File: config.mk
export PLATFORM = ihp-sg13g2
export DESIGN_NAME = out_port_tx
export DESIGN_NICKNAME = d
export VERILOG_FILES = /design/src/rtl/cpu_pkg.sv /design/src/rtl/sync_fifo.sv /design/src/rtl/out_port_tx.sv
export SDC_FILE = /design/constraint.sdc
export NUM_CORES = 1
export LEC_CHECK = 0
export BUFFER_PORTS_ARGS = -buffer_cell sg13g2_buf_2
export CAP_MARGIN = 20
export CORE_MARGIN = 25
export CORE_UTILIZATION = 30
export DETAILED_ROUTE_END_ITERATION = 16
export SLEW_MARGIN = 10
export SYNTH_ARGS = -nofsm -noshare
export SYNTH_HDL_FRONTEND = slang
export SYNTH_SLANG_ARGS = --single-unit
File: constraint.sdc
create_clock -name clk -period 1.42 [get_ports clk]
set_input_delay 0.142 -clock clk [delete_from_list [all_inputs] [get_ports clk]]
set_output_delay 0.142 -clock clk [all_outputs]
set_load 0.03 [all_outputs]
File: src/rtl/cpu_pkg.sv
// Shared types for the CPU output-port slice.
// Holds the transmitter state encoding and the idle level of the serial line.
package cpu_pkg;

    typedef enum logic [1:0] {
        TX_IDLE,
        TX_START,
        TX_DATA,
        TX_STOP
    } tx_state_t;

    localparam logic TX_LINE_IDLE = 1'b1;

endpackage

File: src/rtl/sync_fifo.sv
// Small synchronous FIFO with a combinational head read.
// A pop on an empty FIFO with a simultaneous push passes wdata straight through.
module sync_fifo #(
    parameter int DATA_W     = 8,
    parameter int FIFO_DEPTH = 4
) (
    input  logic                          clk,
    input  logic                          rstn,
    input  logic                          push,
    input  logic                          pop,
    input  logic [DATA_W-1:0]             wdata,
    output logic [DATA_W-1:0]             rdata,
    output logic [$clog2(FIFO_DEPTH):0]   count,
    output logic                          full,
    output logic                          empty
);

    localparam int AW = $clog2(FIFO_DEPTH);
    localparam int CW = AW + 1;

    logic [DATA_W-1:0] r_mem [FIFO_DEPTH];
    logic [AW-1:0]     r_wptr;
    logic [AW-1:0]     r_rptr;
    logic [CW-1:0]     r_count;
    logic              w_wr;
    logic              w_rd;

    assign full  = (r_count == CW'(FIFO_DEPTH));
    assign empty = (r_count == '0);
    assign count = r_count;
    assign rdata = empty ? wdata : r_mem[r_rptr];

    // A pop frees a slot in the same cycle, so a full FIFO still accepts.
    assign w_wr = push && (!full || pop);
    assign w_rd = pop && (!empty || push);

    always_ff @(posedge clk) begin
        if (w_wr)
            r_mem[r_wptr] <= wdata;
    end

    always_ff @(posedge clk or negedge rstn) begin
        if (!rstn) begin
            r_wptr  <= '0;
            r_rptr  <= '0;
            r_count <= '0;
        end else begin
            if (w_wr)
                r_wptr <= r_wptr + 1'b1;
            if (w_rd)
                r_rptr <= r_rptr + 1'b1;
            if (w_wr && !w_rd)
                r_count <= r_count + 1'b1;
            else if (w_rd && !w_wr)
                r_count <= r_count - 1'b1;
        end
    end

endmodule

File: src/rtl/out_port_tx.sv
// 8N1 serial transmitter fed by CPU OUT-register writes.
// Writes are buffered in a FIFO; overflow is sticky and never stalls the CPU.
module out_port_tx
    import cpu_pkg::*;
#(
    parameter int DATA_W       = 8,
    parameter int CLKS_PER_BIT = 4,
    parameter int FIFO_DEPTH   = 4
) (
    input  logic                          clk,
    input  logic                          rstn,
    input  logic                          write_o,
    input  logic [DATA_W-1:0]             C_in,
    input  logic                          ovf_clr,
    output logic                          tx_serial,
    output logic                          tx_busy,
    output logic                          fifo_full,
    output logic [$clog2(FIFO_DEPTH):0]   fifo_count,
    output logic                          overflow
);

    localparam int BW = (CLKS_PER_BIT > 1) ? $clog2(CLKS_PER_BIT) : 1;
    localparam int IW = (DATA_W > 1) ? $clog2(DATA_W) : 1;

    tx_state_t         r_state;
    logic [BW-1:0]     r_bcnt;
    logic [IW-1:0]     r_bidx;
    logic [DATA_W-1:0] r_shreg;
    logic              r_tx;
    logic              r_busy;
    logic              r_ovf;

    logic [DATA_W-1:0] w_rdata;
    logic              w_empty;
    logic              w_bit_end;
    logic              w_pop;

    assign w_bit_end = (r_bcnt == BW'(CLKS_PER_BIT - 1));

    // At the end of STOP a same-cycle write is taken through the FIFO bypass.
    assign w_pop = ((r_state == TX_IDLE) && !w_empty) ||
                   ((r_state == TX_STOP) && w_bit_end && (!w_empty || write_o));

    sync_fifo #(
        .DATA_W     (DATA_W),
        .FIFO_DEPTH (FIFO_DEPTH)
    ) u_fifo (
        .clk   (clk),
        .rstn  (rstn),
        .push  (write_o),
        .pop   (w_pop),
        .wdata (C_in),
        .rdata (w_rdata),
        .count (fifo_count),
        .full  (fifo_full),
        .empty (w_empty)
    );

    always_ff @(posedge clk or negedge rstn) begin
        if (!rstn) begin
            r_state <= TX_IDLE;
            r_bcnt  <= '0;
            r_bidx  <= '0;
            r_shreg <= '0;
            r_tx    <= TX_LINE_IDLE;
            r_busy  <= 1'b0;
        end else begin
            unique case (r_state)
                TX_IDLE: begin
                    if (w_pop) begin
                        r_shreg <= w_rdata;
                        r_bcnt  <= '0;
                        r_tx    <= 1'b0;
                        r_busy  <= 1'b1;
                        r_state <= TX_START;
                    end
                end
                TX_START: begin
                    if (w_bit_end) begin
                        r_bcnt  <= '0;
                        r_bidx  <= '0;
                        r_tx    <= r_shreg[0];
                        r_state <= TX_DATA;
                    end else begin
                        r_bcnt <= r_bcnt + 1'b1;
                    end
                end
                TX_DATA: begin
                    if (w_bit_end) begin
                        r_bcnt <= '0;
                        if (r_bidx == IW'(DATA_W - 1)) begin
                            r_tx    <= TX_LINE_IDLE;
                            r_state <= TX_STOP;
                        end else begin
                            r_shreg <= r_shreg >> 1;
                            r_tx    <= r_shreg[1];
                            r_bidx  <= r_bidx + 1'b1;
                        end
                    end else begin
                        r_bcnt <= r_bcnt + 1'b1;
                    end
                end
                TX_STOP: begin
                    if (w_bit_end) begin
                        r_bcnt <= '0;
                        if (w_pop) begin
                            r_shreg <= w_rdata;
                            r_tx    <= 1'b0;
                            r_state <= TX_START;
                        end else begin
                            r_tx    <= TX_LINE_IDLE;
                            r_busy  <= 1'b0;
                            r_state <= TX_IDLE;
                        end
                    end else begin
                        r_bcnt <= r_bcnt + 1'b1;
                    end
                end
                default: r_state <= TX_IDLE;
            endcase
        end
    end

    // Set wins over clear.
    always_ff @(posedge clk or negedge rstn) begin
        if (!rstn)
            r_ovf <= 1'b0;
        else if (write_o && fifo_full && !w_pop)
            r_ovf <= 1'b1;
        else if (ovf_clr)
            r_ovf <= 1'b0;
    end

    assign tx_serial = r_tx;
    assign tx_busy   = r_busy;
    assign overflow  = r_ovf;

endmodule

File: ihp-sg13g2_excerpts/config.mk
# Excerpt of ihp-sg13g2/config.mk
# A value set with ?= is a default, which the design's own settings replace.
export DONT_USE_CELLS += \
sg13g2_lgcp_1 \
sg13g2_sighold \
sg13g2_slgcp_1 \
sg13g2_dfrbp_2
export MIN_ROUTING_LAYER    ?= Metal2
export MAX_ROUTING_LAYER    ?= Metal5
File: ihp-sg13g2_excerpts/tech.lef
# Excerpt of ihp-sg13g2/lef/sg13g2_tech.lef
LAYER Metal1
  TYPE ROUTING ;
  DIRECTION HORIZONTAL ;
  PITCH 0.42 ;
  WIDTH 0.16 ;
END Metal1
LAYER Metal2
  TYPE ROUTING ;
  DIRECTION VERTICAL ;
  PITCH 0.48 ;
  WIDTH 0.20 ;
END Metal2
LAYER Metal3
  TYPE ROUTING ;
  DIRECTION HORIZONTAL ;
  PITCH 0.42 ;
  WIDTH 0.20 ;
END Metal3
LAYER Metal4
  TYPE ROUTING ;
  DIRECTION VERTICAL ;
  PITCH 0.48 ;
  WIDTH 0.20 ;
END Metal4
LAYER Metal5
  TYPE ROUTING ;
  DIRECTION HORIZONTAL ;
  PITCH 0.42 ;
  WIDTH 0.20 ;
END Metal5
# Excerpt of ihp-sg13g2/lef/sg13g2_stdcell.lef
SITE CoreSite
  CLASS CORE ;
  SIZE 0.48 BY 3.78 ;
END CoreSite
File: ihp-sg13g2_excerpts/setRC.tcl
# Excerpt of ihp-sg13g2/setRC.tcl
# Resistance in kohm and capacitance in pF, per um of wire. Final timing uses extracted values instead.
set_layer_rc -layer Metal2 -resistance 2.53519E-03 -capacitance 1.69121E-04
set_layer_rc -layer Metal3 -resistance 1.54329E-03 -capacitance 1.82832E-04
set_layer_rc -layer Metal4 -resistance 6.31424E-04 -capacitance 1.66454E-04
set_layer_rc -layer Metal5 -resistance 6.84051E-04 -capacitance 8.57431E-05
set_wire_rc -signal -resistance 2.07259E-03 -capacitance 1.73072E-04
set_wire_rc -clock -resistance 2.48603E-03 -capacitance 1.44812E-04
File: ihp-sg13g2_excerpts/cells.lib
/* Excerpt of the cell library that the flow read, with its values unchanged. Cells: for some kinds
   of gate, the type with the most instances after synthesis of the first run. Some cells of the
   worst setup path after synthesis of the first run are included. Some of that path's arcs have
   their delay table, with only the index points near the path's slews and loads. Where several
   tables fit an arc's edges, the slowest sets its delay; tables that set no delay on this path are
   left out. Further tables are examples, with their first few index points only. Other cells,
   attributes and tables are omitted. */
/* ihp-sg13g2/lib/sg13g2_stdcell_typ_1p20V_25C.lib */
library (sg13g2_stdcell_typ_1p20V_25C) {
  delay_model : table_lookup;
  capacitive_load_unit (1,pf);
  leakage_power_unit : "1pW";
  time_unit : "1ns";
  voltage_unit : "1V";
  input_threshold_pct_fall : 50;
  input_threshold_pct_rise : 50;
  nom_temperature : 25;
  nom_voltage : 1.2;
  output_threshold_pct_fall : 50;
  output_threshold_pct_rise : 50;
  slew_lower_threshold_pct_fall : 20;
  slew_lower_threshold_pct_rise : 20;
  slew_upper_threshold_pct_fall : 80;
  slew_upper_threshold_pct_rise : 80;
  operating_conditions (sg13g2_stdcell_typ_1p20V_25C) {
    process : 1;
    temperature : 25;
    voltage : 1.2;
  }
  power_lut_template (POWER_7x7ds1) {
    variable_1 : input_transition_time;
    variable_2 : total_output_net_capacitance;
  }
  lu_table_template (TIMING_DELAY_7x7ds1) {
    variable_1 : input_net_transition;
    variable_2 : total_output_net_capacitance;
  }
  power_lut_template (passive_POWER_7x1ds1) {
    variable_1 : input_transition_time;
  }
  cell (sg13g2_a21oi_1) {
    area : 9.072;
    cell_leakage_power : 114.477;
    pin (Y) {
      direction : "output";
      function : "!((A1*A2)+B1)";
      max_capacitance : 0.3;
    }
    pin (A1) {
      direction : "input";
      capacitance : 0.00301392;
      rise_capacitance : 0.00298592;
      fall_capacitance : 0.00304192;
    }
    pin (A2) {
      direction : "input";
      capacitance : 0.00304949;
      rise_capacitance : 0.00309582;
      fall_capacitance : 0.00300316;
    }
    pin (B1) {
      direction : "input";
      capacitance : 0.00287829;
      rise_capacitance : 0.0029488;
      fall_capacitance : 0.00280779;
    }
  }
  cell (sg13g2_a22oi_1) {
    area : 10.8486;
    pin (Y) {
      direction : "output";
      function : "!((A1*A2)+(B1*B2))";
      max_capacitance : 0.3;
      timing () {
        related_pin : "B1";
        timing_sense : negative_unate;
        timing_type : combinational;
        when : "(A1 * !A2)";
        cell_rise (TIMING_DELAY_7x7ds1) {
          index_1 ("0.0186, 0.0966");
          index_2 ("0.001, 0.0234");
          values ( \
            "0.0570122, 0.189285", \
            "0.0875936, 0.225227" \
          );
        }
      }
    }
    pin (A1) {
      direction : "input";
      capacitance : 0.00310361;
      rise_capacitance : 0.00308057;
      fall_capacitance : 0.00312665;
    }
    pin (A2) {
      direction : "input";
      capacitance : 0.00309569;
      rise_capacitance : 0.00314706;
      fall_capacitance : 0.00304433;
    }
    pin (B1) {
      direction : "input";
      capacitance : 0.00303787;
      rise_capacitance : 0.00317505;
      fall_capacitance : 0.0029007;
    }
    pin (B2) {
      direction : "input";
      capacitance : 0.00301539;
      rise_capacitance : 0.00307879;
      fall_capacitance : 0.002952;
    }
  }
  cell (sg13g2_and2_1) {
    area : 9.072;
    pin (X) {
      direction : "output";
      function : "(A*B)";
      max_capacitance : 0.3;
      timing () {
        related_pin : "A";
        timing_sense : positive_unate;
        timing_type : combinational;
        cell_rise (TIMING_DELAY_7x7ds1) {
          index_1 ("0.174, 0.3294, 0.6408");
          index_2 ("0.001, 0.0234");
          values ( \
            "0.119611, 0.190195", \
            "0.149466, 0.222967", \
            "0.189275, 0.270038" \
          );
        }
      }
    }
    pin (A) {
      direction : "input";
      capacitance : 0.00254256;
      rise_capacitance : 0.00254437;
      fall_capacitance : 0.00254074;
    }
    pin (B) {
      direction : "input";
      capacitance : 0.00253612;
      rise_capacitance : 0.0025895;
      fall_capacitance : 0.00248274;
    }
  }
  cell (sg13g2_buf_8) {
    area : 23.5872;
    pin (X) {
      direction : "output";
      function : "A";
      max_capacitance : 2.4;
      timing () {
        related_pin : "A";
        timing_sense : positive_unate;
        timing_type : combinational;
        cell_rise (TIMING_DELAY_7x7ds1) {
          index_1 ("0.0186, 0.0966");
          index_2 ("0.001, 0.1872");
          values ( \
            "0.0558704, 0.128711", \
            "0.0936785, 0.167695" \
          );
        }
      }
    }
    pin (A) {
      direction : "input";
      capacitance : 0.00856578;
      rise_capacitance : 0.00870885;
      fall_capacitance : 0.00842272;
    }
  }
  cell (sg13g2_dfrbpq_1) {
    area : 48.9888;
    cell_leakage_power : 510.516;
    pin (Q) {
      direction : "output";
      function : "IQ";
      max_capacitance : 0.3;
      timing () {
        related_pin : "CLK";
        timing_sense : non_unate;
        timing_type : rising_edge;
        cell_fall (TIMING_DELAY_7x7ds1) {
          index_1 ("0.0186, 0.0966");
          index_2 ("0.0234, 0.039");
          values ( \
            "0.209118, 0.243731", \
            "0.246853, 0.281603" \
          );
        }
      }
    }
    pin (CLK) {
      direction : "input";
      capacitance : 0.00276968;
      rise_capacitance : 0.00296935;
      fall_capacitance : 0.00253673;
      internal_power () {
        rise_power (passive_POWER_7x1ds1) {
          index_1 ("0.0186, 0.0966");
          values ( \
            "0.0110468, 0.0106605" \
          );
        }
      }
    }
    pin (D) {
      direction : "input";
      capacitance : 0.00141962;
      rise_capacitance : 0.00140953;
      fall_capacitance : 0.00142972;
    }
    pin (RESET_B) {
      direction : "input";
      capacitance : 0.00508666;
      rise_capacitance : 0.00509659;
      fall_capacitance : 0.00507838;
    }
    ff (IQ,IQN) {
      clear : "RESET_B'";
      clocked_on : "CLK";
      next_state : "D";
    }
  }
  cell (sg13g2_mux2_1) {
    area : 18.144;
    cell_leakage_power : 246.339;
    pin (X) {
      direction : "output";
      function : "(!S*A0)+(S*A1)";
      max_capacitance : 0.3;
      timing () {
        related_pin : "S";
        timing_sense : negative_unate;
        timing_type : combinational;
        when : "(A0 * !A1)";
        cell_fall (TIMING_DELAY_7x7ds1) {
          index_1 ("0.0186, 0.0966");
          index_2 ("0.001, 0.0234, 0.039");
          values ( \
            "0.138607, 0.204684, 0.240811", \
            "0.171992, 0.237997, 0.274246" \
          );
        }
      }
      internal_power () {
        related_pin : "S";
        rise_power (POWER_7x7ds1) {
          index_1 ("0.0186, 0.0966, 0.174");
          index_2 ("0.001, 0.0234, 0.039");
          values ( \
            "0.00907677, 0.00945737, 0.00948487", \
            "0.00898543, 0.00934673, 0.00940513", \
            "0.00895423, 0.00924473, 0.00930633" \
          );
        }
      }
    }
    pin (A0) {
      direction : "input";
      capacitance : 0.00278055;
      rise_capacitance : 0.00282301;
      fall_capacitance : 0.00273808;
    }
    pin (A1) {
      direction : "input";
      capacitance : 0.00288461;
      rise_capacitance : 0.0029269;
      fall_capacitance : 0.00284232;
    }
    pin (S) {
      direction : "input";
      capacitance : 0.00505031;
      rise_capacitance : 0.00509659;
      fall_capacitance : 0.00500403;
    }
  }
  cell (sg13g2_or4_1) {
    area : 14.5152;
    pin (X) {
      direction : "output";
      function : "(A+B+C+D)";
      max_capacitance : 0.3;
      timing () {
        related_pin : "D";
        timing_sense : positive_unate;
        timing_type : combinational;
        cell_fall (TIMING_DELAY_7x7ds1) {
          index_1 ("0.0186, 0.0966");
          index_2 ("0.001, 0.0234");
          values ( \
            "0.140717, 0.227439", \
            "0.166576, 0.253652" \
          );
        }
      }
    }
    pin (A) {
      direction : "input";
      capacitance : 0.00258785;
      rise_capacitance : 0.00260102;
      fall_capacitance : 0.00257468;
    }
    pin (B) {
      direction : "input";
      capacitance : 0.00249715;
      rise_capacitance : 0.00253225;
      fall_capacitance : 0.00246206;
    }
    pin (C) {
      direction : "input";
      capacitance : 0.00246439;
      rise_capacitance : 0.00251537;
      fall_capacitance : 0.00241342;
    }
    pin (D) {
      direction : "input";
      capacitance : 0.00238229;
      rise_capacitance : 0.00248657;
      fall_capacitance : 0.00227801;
    }
  }
}
# Word-level counts from Yosys, hierarchy flattened
# Memories as Yosys holds them, arrays and structs flattened.
# Cells that the tools add are included.
# totals
wordCells,97
memories,1
out_inout_bits,7
regBits,25
ram_bits,32
inputBits,12
# classes
n_reduce_logical,30
muxes,37
add_sub_neg,6
eq_ne,13
# mem_list
memory,words,word_bits,read_ports,rd_clocked_by_memory_dff,wr,line,text
u_fifo.r_mem,4,8,1,0,1,sync_fifo.sv:21,logic [DATA_W-1:0] r_mem [FIFO_DEPTH];
# ops
operator,n
8-bit 2-to-1 mux,5
8-bit case mux with 3 select lines,1
4-bit AND reduction,4
3-bit 2-to-1 mux,5
1-bit 2-to-1 mux,14
2-bit 2-to-1 mux,7
"2-bit != test, second input constant",6
1-bit logical AND,9
2-bit case mux with 4 select lines,1
2-bit nonzero test,4
"2-bit by 1-bit adder with 2-bit output, second input constant",3
"3-bit by 1-bit adder with 3-bit output, second input constant",2
"2-bit == test, second input constant",3
"3-bit == test, second input constant",2
3-bit case mux with 2 select lines,1
1-bit logical NOT,5
5-bit AND reduction,1
1-bit case mux with 4 select lines,1
2-bit case mux with 2 select lines,1
3-bit logical NOT,1
1-bit logical OR,3
3-bit nonzero test,1
3-bit OR reduction,1
"3-bit by 1-bit subtractor with 3-bit output, second input constant",1
4 further kinds,4

# Longest topological paths before layout
# Gate-level depths: netlist of the first run.
# logic_depth
word_depth,11
depth_mapped,6

# Cells and area by module
# From an unflattened synthesis of the first run, not the netlist that was laid out.
# hier_totals
cells_unflattened,228
hier_area_um2,5210.9
# modules_own_cells
mod,area_per_inst_um2,seq_area_each_um2,instances,cells_each
sync_fifo,3454.6,1910.6,1,135
out_port_tx,1756.3,881.8,1,93

# Worst setup path before layout of the first run
# Ideal clock, no wire load.
# synth_timing
path_kind,reg2reg
start,"reg u_fifo.r_count[2], in the netlist u_fifo.count[2]"
end,reg r_shreg[1]
setup_slack_ns,0.189
setup_ns,0.122
path_buffers,2
path_stages_with_launch,7
arrival_time_ns,1.109
required_time_ns,1.298
cell_sequence,dfrbpq_1 -> buf_8 -> or4_1 -> a22oi_1 -> and2_1 -> buf_8 -> mux2_1
# synth_via
elab_chain_cells,8
elab_cells_between_ends,10
# synth_rtl
item,line,text
from (decl),sync_fifo.sv:24,logic [CW-1:0] r_count;
from (signal assigned),sync_fifo.sv:53,r_count <= r_count + 1'b1;
from (signal assigned),sync_fifo.sv:55,r_count <= r_count - 1'b1;
3-bit logical NOT (*),sync_fifo.sv:29,assign empty = (r_count == '0);
1-bit logical NOT,"out_port_tx.sv:41, out_port_tx.sv:42",
1-bit logical OR,out_port_tx.sv:42,((r_state == TX_STOP) && w_bit_end && (!w_empty || write_o));
1-bit logical AND,out_port_tx.sv:42,
1-bit logical OR,out_port_tx.sv:41,assign w_pop = ((r_state == TX_IDLE) && !w_empty) ||
8-bit 2-to-1 mux (*),"out_port_tx.sv:70, out_port_tx.sv:106",
8-bit 2-to-1 mux,out_port_tx.sv:104,if (w_bit_end) begin
8-bit case mux with 3 select lines (*),out_port_tx.sv:68,unique case (r_state)
to (signal assigned),out_port_tx.sv:71,r_shreg <= w_rdata;
to (signal assigned),out_port_tx.sv:95,r_shreg <= r_shreg >> 1;
to (signal assigned),out_port_tx.sv:107,r_shreg <= w_rdata;
to (decl),out_port_tx.sv:28,logic [DATA_W-1:0] r_shreg;
# Mark *: on every way between the ends. The rest lies on a longest branch, timed or not. The select of a mux whose other input is x is not followed.
# A chain may end at the register's enable or synchronous reset.

# Final worst setup path of the first run
# layout_timing
start,reg r_state[1]
end,reg r_shreg[6]
# layout_via
elab_chain_cells,7
elab_cells_between_ends,15
# layout_rtl
item,line,text
from (decl),out_port_tx.sv:25,tx_state_t r_state;
from (signal assigned),out_port_tx.sv:61,r_state <= TX_IDLE;
from (signal assigned),out_port_tx.sv:75,r_state <= TX_START;
from (signal assigned),out_port_tx.sv:83,r_state <= TX_DATA;
2-bit == test,"out_port_tx.sv:42, out_port_tx.sv:68",
1-bit logical AND (2 in series),out_port_tx.sv:42,
1-bit logical OR,out_port_tx.sv:41,
8-bit 2-to-1 mux (2 in series),n/a,
8-bit case mux with 3 select lines,out_port_tx.sv:68,
# Parallel ways exist; a longest one is shown, timed or not. The select of a mux whose other input is x is not followed.

# The excerpt's cells in the synthesized netlist of the first run
# synth_cell_usage
cell,n,area_um2
dfrbpq_1,57,2792.4
mux2_1,40,725.8
a21oi_1,20,181.4
a22oi_1,8,86.8
buf_8,3,70.8
and2_1,3,27.2
or4_1,1,14.5
types not in the excerpt (24),116,1355.4
all cells,248,5254.2

# Slew, load and delay along the worst setup path after synthesis of the first run
# Ideal clock, no wire load.
# synth_launch
path_kind,reg2reg
launch_clock_arrival_ns,0.0000
# synth_arcs
cell,arc,edges,in_slew_ns,output_load_pF,cell_delay_ns,t_out_ns
dfrbpq_1,CLK to Q,rise to fall,0.0000,0.0384,0.2334,0.2334
buf_8,A to X,fall to fall,0.1233,0.0286,0.1187,0.3522
or4_1,D to X,fall to fall,0.0300,0.0120,0.1872,0.5393
a22oi_1,B1 to Y,fall to rise,0.0712,0.0194,0.1894,0.7287
and2_1,A to X,rise to rise,0.2011,0.0087,0.1493,0.8780
buf_8,A to X,rise to rise,0.0538,0.0334,0.0857,0.9637
mux2_1,S to X,rise to fall,0.0315,0.0014,0.1454,1.1091
# synth_path_end
arrival_time_ns,1.1091
required_time_ns,1.2981
setup_slack_ns,0.1890

==> results of run 1 <==
==> sequential cells by signal (all words and copies together) (netlist names) <==
register       cells
tx_busy            1
u_fifo.r_rptr      2
u_fifo.r_wptr      2
overflow           1
tx_serial          1
u_fifo.r_mem      32
r_bidx             3
r_shreg            8
r_bcnt             2
r_state            2
u_fifo.count       3
==> cells in the mapped netlist, types with 2 or more instances <==
| cell type | n | area [um2] |
|---|---|---|
| xnor2_1 | 4 | 58.1 |
| dfrbpq_1 | 57 | 2790 |
| or2_1 | 2 | 18.1 |
| and2_1 | 3 | 27.2 |
| nand3_1 | 6 | 54.4 |
| nand4_1 | 6 | 65.3 |
| buf_4 | 6 | 87.1 |
| and3_1 | 4 | 50.8 |
| mux4_1 | 8 | 305 |
| or3_1 | 2 | 25.4 |
| nor2_2 | 2 | 21.8 |
| buf_2 | 3 | 27.2 |
| a22oi_1 | 8 | 86.8 |
| inv_1 | 14 | 76.2 |
| nor4_1 | 2 | 21.8 |
| nand2_1 | 14 | 102 |
| mux2_1 | 40 | 726 |
| o21ai_1 | 8 | 72.6 |
| nor2_1 | 10 | 72.6 |
| nand3b_1 | 2 | 25.4 |
| a221oi_1 | 5 | 72.6 |
| a21o_1 | 2 | 25.4 |
| a21oi_1 | 20 | 181 |
| buf_1 | 5 | 36.3 |
| buf_8 | 3 | 70.8 |
| nor2b_1 | 3 | 27.2 |
| and4_1 | 5 | 72.6 |
==> final cells by class <==
class,count,area (um2)
Fill cell,1053,10800
Sequential cell,57,2790
Multi-Input combinational cell,159,2160
Clock buffer,17,392
Timing Repair Buffer,43,383
Tie cell,32,232
Inverter,14,76.2
Clock inverter,7,38.1
==> kinds of logic after synthesis <==
group / count (synthesis) / synth area share
flip-flops: 57 / 0.531
multiplexers: 48 / 0.196
XOR/XNOR: 5 / 0.0138
buffers and inverters: 31 / 0.0566
AO/OA/AOI/OAI: 43 / 0.0835
other: 1 / 0.00138
AND/OR/NAND/NOR: 63 / 0.117
==> stage by stage <==
stage | utilization | hold WS [ps] | cell area (um2) | cells | total power, W
3_5_place_dp | 0.333 | 286 | 5620 | 304 | 0.00582
2_1_floorplan | - | 223 | 5480 | 279 | 0.00539
3_3_place_gp | 0.333 | 288 | 5620 | 304 | 0.00578
4_1_cts | 0.359 | 24.6 | 6070 | 329 | 0.00719
6_report | 0.359 | 30.3 | 6070 | 329 | 0.00715
5_1_grt | 0.359 | 11.8 | 6070 | 329 | 0.00755
==> critical path, delay by kind of cell (launching register included) <==
kind / cells / cell delay [ps]
buffers and inverters: 2 / 320
and+or+nand+nor: 1 / 350
AOI/OAI and AO/OA: 2 / 160
muxes: 1 / 130
DFF: 1 / 200
==> layout by cell type, fill, tap and decap left out, types with 8 or more instances in the layout <==
cell and instances:
dfrbpq_1 57, mux2_1 40, tiehi 32, inv_1 21, buf_2 21, a21oi_1 20
buf_1 19, buf_8 17, nand2_1 14, nor2_1 10, a22oi_1 8, o21ai_1 8
mux4_1 8
==> worst paths after layout <==
check / end / slack [ps] / depth (start not counted)
worst min-delay path: r_shreg[0]$_DFFE_PN0P_ / 30 / 1
worst max register to register: r_shreg[6]$_DFFE_PN0P_ / 150 / 6
worst max-delay path: r_shreg[6]$_DFFE_PN0P_ / 150 / 6
worst min register to register: overflow$_DFFE_PN0P_ / 290 / 2
max in group asynchronous: r_shreg[5]$_DFFE_PN0P_ / 1090 / 2
min in group clk: u_fifo.r_mem[3][4]$_DFFE_PP_ / 40 / 2
==> metal layers <==
| layer | vias to the layer above | routed length [um] | part of all wire | GRT usage |
|---|---|---|---|---|
| Metal1 | 1084 | - | - | - |
| Metal2 | 919 | 4600 | 0.53 | 0.0891 |
| Metal3 | 17 | 3960 | 0.46 | 0.0621 |
| Metal4 | 0 | 46 | 0.0053 | 0 |
| Metal5 | - | 0 | 0 | 0 |
==> power by group through the flow <==
stage | clock, W | sequential (W) | combinational [W]
finish | 0.00134 | 0.00365 | 0.00215
global route | 0.00144 | 0.00373 | 0.00238
CTS | 0.00136 | 0.00367 | 0.00217
detailed placement | 0 | 0.00368 | 0.00214
global placement | 0 | 0.00367 | 0.00211
floorplan | 0 | 0.00355 | 0.00184
==> impl_metrics.json, run 1 <==
{
  "fin_ws_ps": 145,
  "crit_slowest_cell": "nor2b_1",
  "die_h_um": 182,
  "cts.sinks": 57,
  "drv_slew": 0,
  "yosysUniqueCellTypes": 31,
  "die_w_um": 182,
  "power_frac_seq": 0.511,
  "clkPwrFrac": 0.187,
  "dp_hpwl_mm": 6.15,
  "ys.warnings.count": 1,
  "drt_wl_total_mm": 8.61,
  "num_rows": 34,
  "hp-class": "in2async",
  "synthCells": 248,
  "avgViaCountPerCell": 6.14,
  "final_nets": 336,
  "finalClockSkew_ps": 2.69,
  "post-place-ws_ps": 171,
  "clockRootBuffer": "buf_4",
  "worst_setup_path_end_kind": "flop",
  "swShare": 0.254,
  "crit_fanout": 8,
  "grt_setup_unrepaired": "no",
  "synth-seq-cells": 57,
  "syn-cell-area_um2": 5250,
  "dieArea_um2": 33200,
  "cp-start-kind": "flop",
  "violations": "fanout limit",
  "cts_max_level": 4,
  "core_area_um2": 16900,
  "power.density_nw_per_um2": 1180,
  "crit_type": "reg2reg",
  "avgSynthCellArea_um2": 21.2,
  "max_slew_margin": 0.860,
  "status": "finished with violations",
  "gr-total-overflow": 0,
  "clk_pin_slew_ps": 30,
  "grt_pass1_wl_mm": 13.8,
  "finalWeightedCongestion": 0.483,
  "critPathMaxStageDelay_ps": 350,
  "well_tap_count": 0,
  "p_comb_frac": 0.301,
  "clk_latency_ps": 330,
  "area_growth_pct": 15.5,
  "fmax_ghz": 0.784,
  "peakVddDrop_mv": 6.80,
  "internal_power_w": 0.00533,
  "wl_per_cell_um": 26.2,
  "ant_nets": 0,
  "grt_max_degree": 17,
  "r2r_start": "r_state[1]$_DFFE_PN0P_",
  "antenna_found_initial": 0,
  "grt_pass1_vias": 2178,
  "start_util": 0.311,
  "crit_start": "r_state[1]$_DFFE_PN0P_",
  "cts_setup_buffers": 0,
  "drc": 0,
  "finalSetupViolations": 0,
  "period_share": 0.898,
  "max_cap_violations": 0,
  "cts_resized": 0,
  "cts_tree": "done",
  "drt_iter0_drc": 144,
  "crit_chain": "buf_1 -> nor2b_1 -> buf_8 -> a21oi_1 -> a22oi_1 -> mux2_1",
  "diodes": 0,
  "drv_fanout": 1,
  "cts_made_buffers": 17,
  "clock_path_buffers": 2,
  "cp.arrival_ps": 1490,
  "drt_first_pass_iters": 4,
  "p_sw_w": 0.00181,
  "yosysSeqAreaShare": 0.531,
  "drive_gt1_frac": 0.131,
  "num_vias": 2020,
  "fin_tns_setup_ps": 0,
  "track_usage": 0.0371,
  "hold_viol": 0,
  "period_needed_ps": 1270,
  "io_buffers": 18,
  "ios": 19,
  "ys.flop_type": "dfrbpq_1",
  "p_leak_nw": 712,
  "tightest_slew_ps": 352,
  "hold_buffers": 1,
  "critPathRequiredTime_ps": 1630
}
No activity file was read; power rests on OpenSTA's default activity.
==> inputs of run 2 (changes only) <==
Settings changed: SYNTH_HIERARCHICAL set to 1.
==> run 2 against run 1 <==
The flow still finishes with violations (fanout limit); die area is 0.60% lower; clock-buffer cell count is 8 higher; global-route usage is 0.060 points lower; maximum frequency is 2.0% lower; critical path depth is 5 higher; via count is 4.6% lower; non-clock buffer count is 13 higher; clock skew is 4.1 ps higher.
==> impl_metrics.json, run 2 <==
{
  "io_buffers": 18,
  "fmax_ghz": 0.769,
  "cp-start-kind": "flop",
  "well_tap_count": 0,
  "diodes": 0,
  "grt_pass1_vias": 2115,
  "crit_fanout": 6,
  "drt_first_pass_iters": 4,
  "clk_latency_ps": 330,
  "finalWeightedCongestion": 0.499,
  "yosysUniqueCellTypes": 30,
  "power.density_nw_per_um2": 1160,
  "avgSynthCellArea_um2": 22.9,
  "largest_register_ffs": 32,
  "finalClockSkew_ps": 6.77,
  "max_slew_margin": 0.910,
  "final_nets": 334,
  "holdPathEnd": "u_fifo/r_mem[1][3]$_DFFE_PP_",
  "num_rows": 34,
  "cts_made_buffers": 17,
  "ios": 19,
  "p_leak_nw": 702,
  "drive_gt1_frac": 0.182,
  "worst_setup_path_end_kind": "flop",
  "synth_common_cells": "57 x dfrbpq_1, 57 x mux2_1, 14 x o21ai_1, 12 x a21oi_1, 10 x nand2_1",
  "hp-class": "in2reg",
  "finalSetupViolations": 0,
  "synthTopCellsByArea": "dfrbpq_1 54%, mux2_1 20%, mux4_1 5.8%",
  "clock_path_buffers": 2,
  "hold_path_depth": 2,
  "tightest_slew_ps": 225,
  "drv_fanout": 1,
  "period_needed_ps": 1300,
  "most-common-layout-cells": "57 x mux2_1, 54 x dfrbpq_1, 32 x tiehi",
  "cts_tree": "done",
  "start_util": 0.309,
  "syn-cell-area_um2": 5210,
  "num_vias": 1927,
  "top_regs": "u_fifo/r_mem (32), r_shreg (8)",
  "synth-seq-cells": 57,
  "hold_viol": 0,
  "final_common_cell": "mux2_1",
  "synth-compound-area-share": 0.0526,
  "period_share": 0.916,
  "drt_iter0_drc": 118,
  "yosysSeqAreaShare": 0.536,
  "core_area_um2": 16800,
  "critPathRequiredTime_ps": 1630,
  "r2r_start": "u_fifo/count[2]$_DFFE_PN0P_",
  "clockRootBuffer": "buf_4",
  "area_growth_pct": 20.6,
  "wl_per_cell_um": 24.5,
  "yosysTopAreaCellShare": 0.536,
  "ff2ff_path_depth": 11,
  "drv_slew": 0,
  "reg2reg_slack_ps": 120,
  "synth-simple-area-share": 0.0909,
  "synth_comb_area_leader": "multiplexers",
  "metal4_length_um": 75,
  "drt_wl_total_mm": 8.22,
  "grt_pass1_wl_mm": 13.5,
  "die_h_um": 182,
  "track_usage": 0.0365,
  "max_cap_violations": 0,
  "fin_area_um2": 6290,
  "drc": 0,
  "peakVddDrop_mv": 11.7,
  "metal2_length_mm": 4.35,
  "synth_xor_area_frac": 0.0167,
  "status": "finished with violations",
  "grt_setup_unrepaired": "no",
  "synth_top_area_cell": "dfrbpq_1",
  "grt_max_degree": 17,
  "synthCells": 228,
  "gr-total-overflow": 0,
  "fin_tns_setup_ps": 0,
  "cts_max_level": 4,
  "crit_type": "reg2reg",
  "ant_nets": 0,
  "clk_pin_slew_ps": 30,
  "muxShareOfSynthArea": 0.257,
  "ys.flop_type": "dfrbpq_1",
  "holdCritStartpoint": "C_in[3]",
  "reg2reg_to": "u_fifo/r_mem[3][7]$_DFFE_PP_",
  "antenna_found_initial": 0,
  "cts.sinks": 57,
  "top_register": "u_fifo/r_mem",
  "dieArea_um2": 33000,
  "placed_area_um2": 5660,
  "wl_metal3_mm": 3.78,
  "die_w_um": 182,
  "ys.warnings.count": 4,
  "violations": "fanout limit",
  "dp_hpwl_mm": 5.84,
  "avgViaCountPerCell": 5.75,
  "cp.arrival_ps": 1510
}
run 2: changes by cell type after synthesis, moves of 6 or more:
cell / delta
a22oi_1: -7
a21oi_1: -8
inv_1: -8
mux2_1: +17
o21ai_1: +6
run 2: worst max path at each step:
stage | from | endpoint | slack, ps | depth (start not counted)
finish | u_fifo/count[2]$_DFFE_PN0P_ | u_fifo/r_mem[3][7]$_DFFE_PP_ | 120 | 11
global route | u_fifo/count[2]$_DFFE_PN0P_ | u_fifo/r_mem[3][7]$_DFFE_PP_ | 20 | 11
CTS | r_bcnt[1]$_DFFE_PN0P_ | u_fifo/r_mem[1][6]$_DFFE_PP_ | 20 | 9
detailed placement | r_bcnt[1]$_DFFE_PN0P_ | u_fifo/r_mem[0][4]$_DFFE_PP_ | -80 | 7
global placement | r_bcnt[1]$_DFFE_PN0P_ | u_fifo/r_mem[0][4]$_DFFE_PP_ | -30 | 7
floorplan | u_fifo/count[0]$_DFFE_PN0P_ | u_fifo/r_mem[1][0]$_DFFE_PP_ | -130 | 11
run 2: timing repair:
item	4_1_cts	5_1_grt
resized for setup	0	9
cloned	0	0
setup buffers	5	2
endpoints found under the hold margin	1	2
pin swaps	1	2
endpoints found under the setup margin	11	33
hold buffers	1	1
run 2: per-stage QoR:
step           worst slack (ps)  hold WS (ps)   util  total power (W)  cells
5_1_grt                    22.6          4.80  0.373          0.00773    335
2_1_floorplan              -131           239      -          0.00545    259
3_5_place_dp              -75.2           277  0.336          0.00584    294
6_report                    119          32.8  0.373          0.00732    335
4_1_cts                    20.9          11.4  0.368          0.00731    332
3_3_place_gp              -25.8           275  0.336          0.00580    294
run 2: cell families (layout without fill, tap and decap cells):
kind of cell           count (synthesis)  count (layout)
AND/OR/NAND/NOR                       51              51
flip-flops                            57              57
buffers and inverters                 19              95
other                                  1              32
AO/OA/AOI/OAI                         29              29
multiplexers                          65              65
XOR/XNOR                               6               6
run 2: final cells by class:
| type | instances | area (um2) |
|---|---|---|
| fillers | 1027 | 10600 |
| flip-flops and latches | 57 | 2800 |
| multi-input cells | 151 | 2190 |
| repair buffers | 56 | 537 |
| clock buffers | 25 | 450 |
| tie cells | 32 | 232 |
| inverters | 7 | 39.9 |
| clock inverters | 7 | 38.1 |
run 2: critical path: stages (launching register included):
cell	delay [ps]
dfrbpq_2	190
nor3_2	50
buf_1	70
nor2_2	70
nand2_2	70
nand2_2	50
nor2b_2	30
a21o_1	130
buf_4	90
nor3_2	140
buf_8	120
mux2_1	160
run 2: metal layers:
metal | GRT usage | share of wire
Metal2 | 0.0878 | 0.53
Metal5 | 0 | 0.00037
Metal4 | 0 | 0.0091
Metal3 | 0.0610 | 0.46
run 2: power by group:
part,switching (W),internal (W)
Combinational,0.000979,0.00141
Clock,0.000491,0.000925
Sequential,0.000262,0.00325
Total,0.00173,0.00559
==> inputs of run 3 (changes only) <==
Settings changed: CORE_ASPECT_RATIO set to 1.5, CORE_MARGIN 25 to 35, SKIP_CTS_REPAIR_TIMING set to 1.
==> run 3 against run 2 <==
The run still ends with fanout limit unresolved; clock power grew 63%; die area rose by 24%; largest power group unchanged; sequential share of layout area down 1.5 points; sequential power hardly changed; clock-buffer cell count is 8 lower; wire length grew 2.0%; maximum frequency fell by 2.2%; design area is 3.5% higher; global-route usage decreased by 0.82 points.
==> impl_metrics.json, run 3 (synthesis gave the netlist of run 2 again) <==
{
  "status": "finished with violations",
  "violations": "fanout limit",
  "cts.sinks": 57,
  "hold_viol": 0,
  "gr-total-overflow": 0,
  "clock_path_buffers": 2,
  "cts_tree": "done",
  "num_vias": 1889,
  "well_tap_count": 0,
  "hold_path_depth": 3,
  "drv_fanout": 1,
  "fin_util": 0.390,
  "cts_max_level": 4,
  "drt_first_pass_iters": 4,
  "finalClockSkew_ps": 5.30,
  "metal2_length_mm": 4.57,
  "grt_pass1_wl_mm": 12.9,
  "fin_ws_ps": 90.6,
  "most-common-layout-cells": "57 x mux2_1, 54 x dfrbpq_1, 32 x tiehi",
  "diodes": 0,
  "max_cap_violations": 0,
  "wl_per_cell_um": 26.1,
  "p_leak_nw": 688,
  "fin_tns_setup_ps": 0,
  "crit_type": "reg2reg",
  "crit_fanout": 8,
  "hp-class": "in2reg",
  "grt_pass1_vias": 2001,
  "area_growth_pct": 24.8,
  "period_needed_ps": 1330,
  "final_nets": 328,
  "core_area_um2": 16700,
  "tightest_slew_ps": 259,
  "die_w_um": 178,
  "clockRootBuffer": "buf_8",
  "io_buffers": 18,
  "holdWs_ps": 51.3,
  "drive_gt1_frac": 0.184,
  "die_h_um": 231,
  "drc": 0,
  "post-place-ws_ps": -57.7,
  "cts_made_buffers": 17,
  "largest_register_ffs": 32,
  "ios": 19,
  "finalSetupViolations": 0,
  "final_common_cell": "mux2_1",
  "top_register": "u_fifo/r_mem",
  "drt_iter0_drc": 70,
  "worst_setup_path_end_kind": "flop",
  "antenna_found_initial": 0,
  "ff2ff_path_depth": 9,
  "clk_latency_ps": 290,
  "cp-start-kind": "flop",
  "grt_max_degree": 17,
  "track_usage": 0.0283,
  "cp.arrival_ps": 1500,
  "power.density_nw_per_um2": 1260,
  "avgViaCountPerCell": 5.88,
  "finalWeightedCongestion": 0.488,
  "period_share": 0.936,
  "dieArea_um2": 41100,
  "fmax_ghz": 0.752,
  "clk_pin_slew_ps": 30,
  "max_slew_margin": 0.897,
  "top_regs": "u_fifo/r_mem (32), r_shreg (8)",
  "peakVddDrop_mv": 14.0,
  "ant_nets": 0,
  "drv_slew": 0,
  "metal4_length_um": 312,
  "fillers": 991,
  "dp_hpwl_mm": 6.20,
  "num_rows": 41,
  "critPathRequiredTime_ps": 1590,
  "start_util": 0.313,
  "wl_metal3_mm": 3.50,
  "drt_wl_total_mm": 8.38
}
==> run 3: final cells by class <==
class	instances	area, um2	area share
multi-input cells	151	2190	0.336
tie cells	32	232	0.0357
inverters	7	39.9	0.00614
clock inverters	7	38.1	0.00586
flip-flops and latches	57	2800	0.430
repair buffers	50	459	0.0706
clock buffers	17	749	0.115
==> run 3: worst paths after layout <==
path                                               from                      endpoint  slack [ps]
max                               r_bcnt[1]$_DFFE_PN0P_  u_fifo/r_mem[1][7]$_DFFE_PP_          90
min                                             ovf_clr          overflow$_DFFE_PN0P_          50
max reg2reg                       r_bcnt[1]$_DFFE_PN0P_  u_fifo/r_mem[1][7]$_DFFE_PP_          90
min reg2reg                u_fifo/r_rptr[0]$_DFFE_PN0P_  u_fifo/r_rptr[0]$_DFFE_PN0P_         300
max in group asynchronous                          rstn         r_bidx[1]$_DFFE_PN0P_        1020
min in group asynchronous                          rstn   u_fifo/count[2]$_DFFE_PN0P_         100
==> run 3: power by group <==
group	internal (W)	switching [W]
Clock	0.00170	0.000614
Sequential	0.00325	0.000267
Combinational	0.00139	0.000957
==> run 3: layer usage <==
metal | track usage | vias to the layer above | share of wire
Metal1 | - | 1021 | -
Metal2 | 0.0708 | 822 | 0.55
Metal3 | 0.0448 | 46 | 0.42
Metal4 | 0 | 0 | 0.037
Metal5 | 0 | - | 0
==> run 3: worst max-delay path, stage by stage (launching register included) <==
cell,delay [ps]
dfrbpq_1,180
and3_2,150
nand3_1,130
nand2_2,60
nor2b_2,30
a21o_1,130
buf_2,110
nor3_2,120
buf_8,130
mux2_1,160
==> run 3: metrics by stage <==
step / cell area [um2] / power, W / std cells
after CTS: 6450 / 0.00820 / 317
after global routing: 6500 / 0.00853 / 321
after detailed placement: 5660 / 0.00586 / 293
after floorplan: 5480 / 0.00545 / 259
final: 6500 / 0.00818 / 321
after global placement: 5660 / 0.00580 / 293
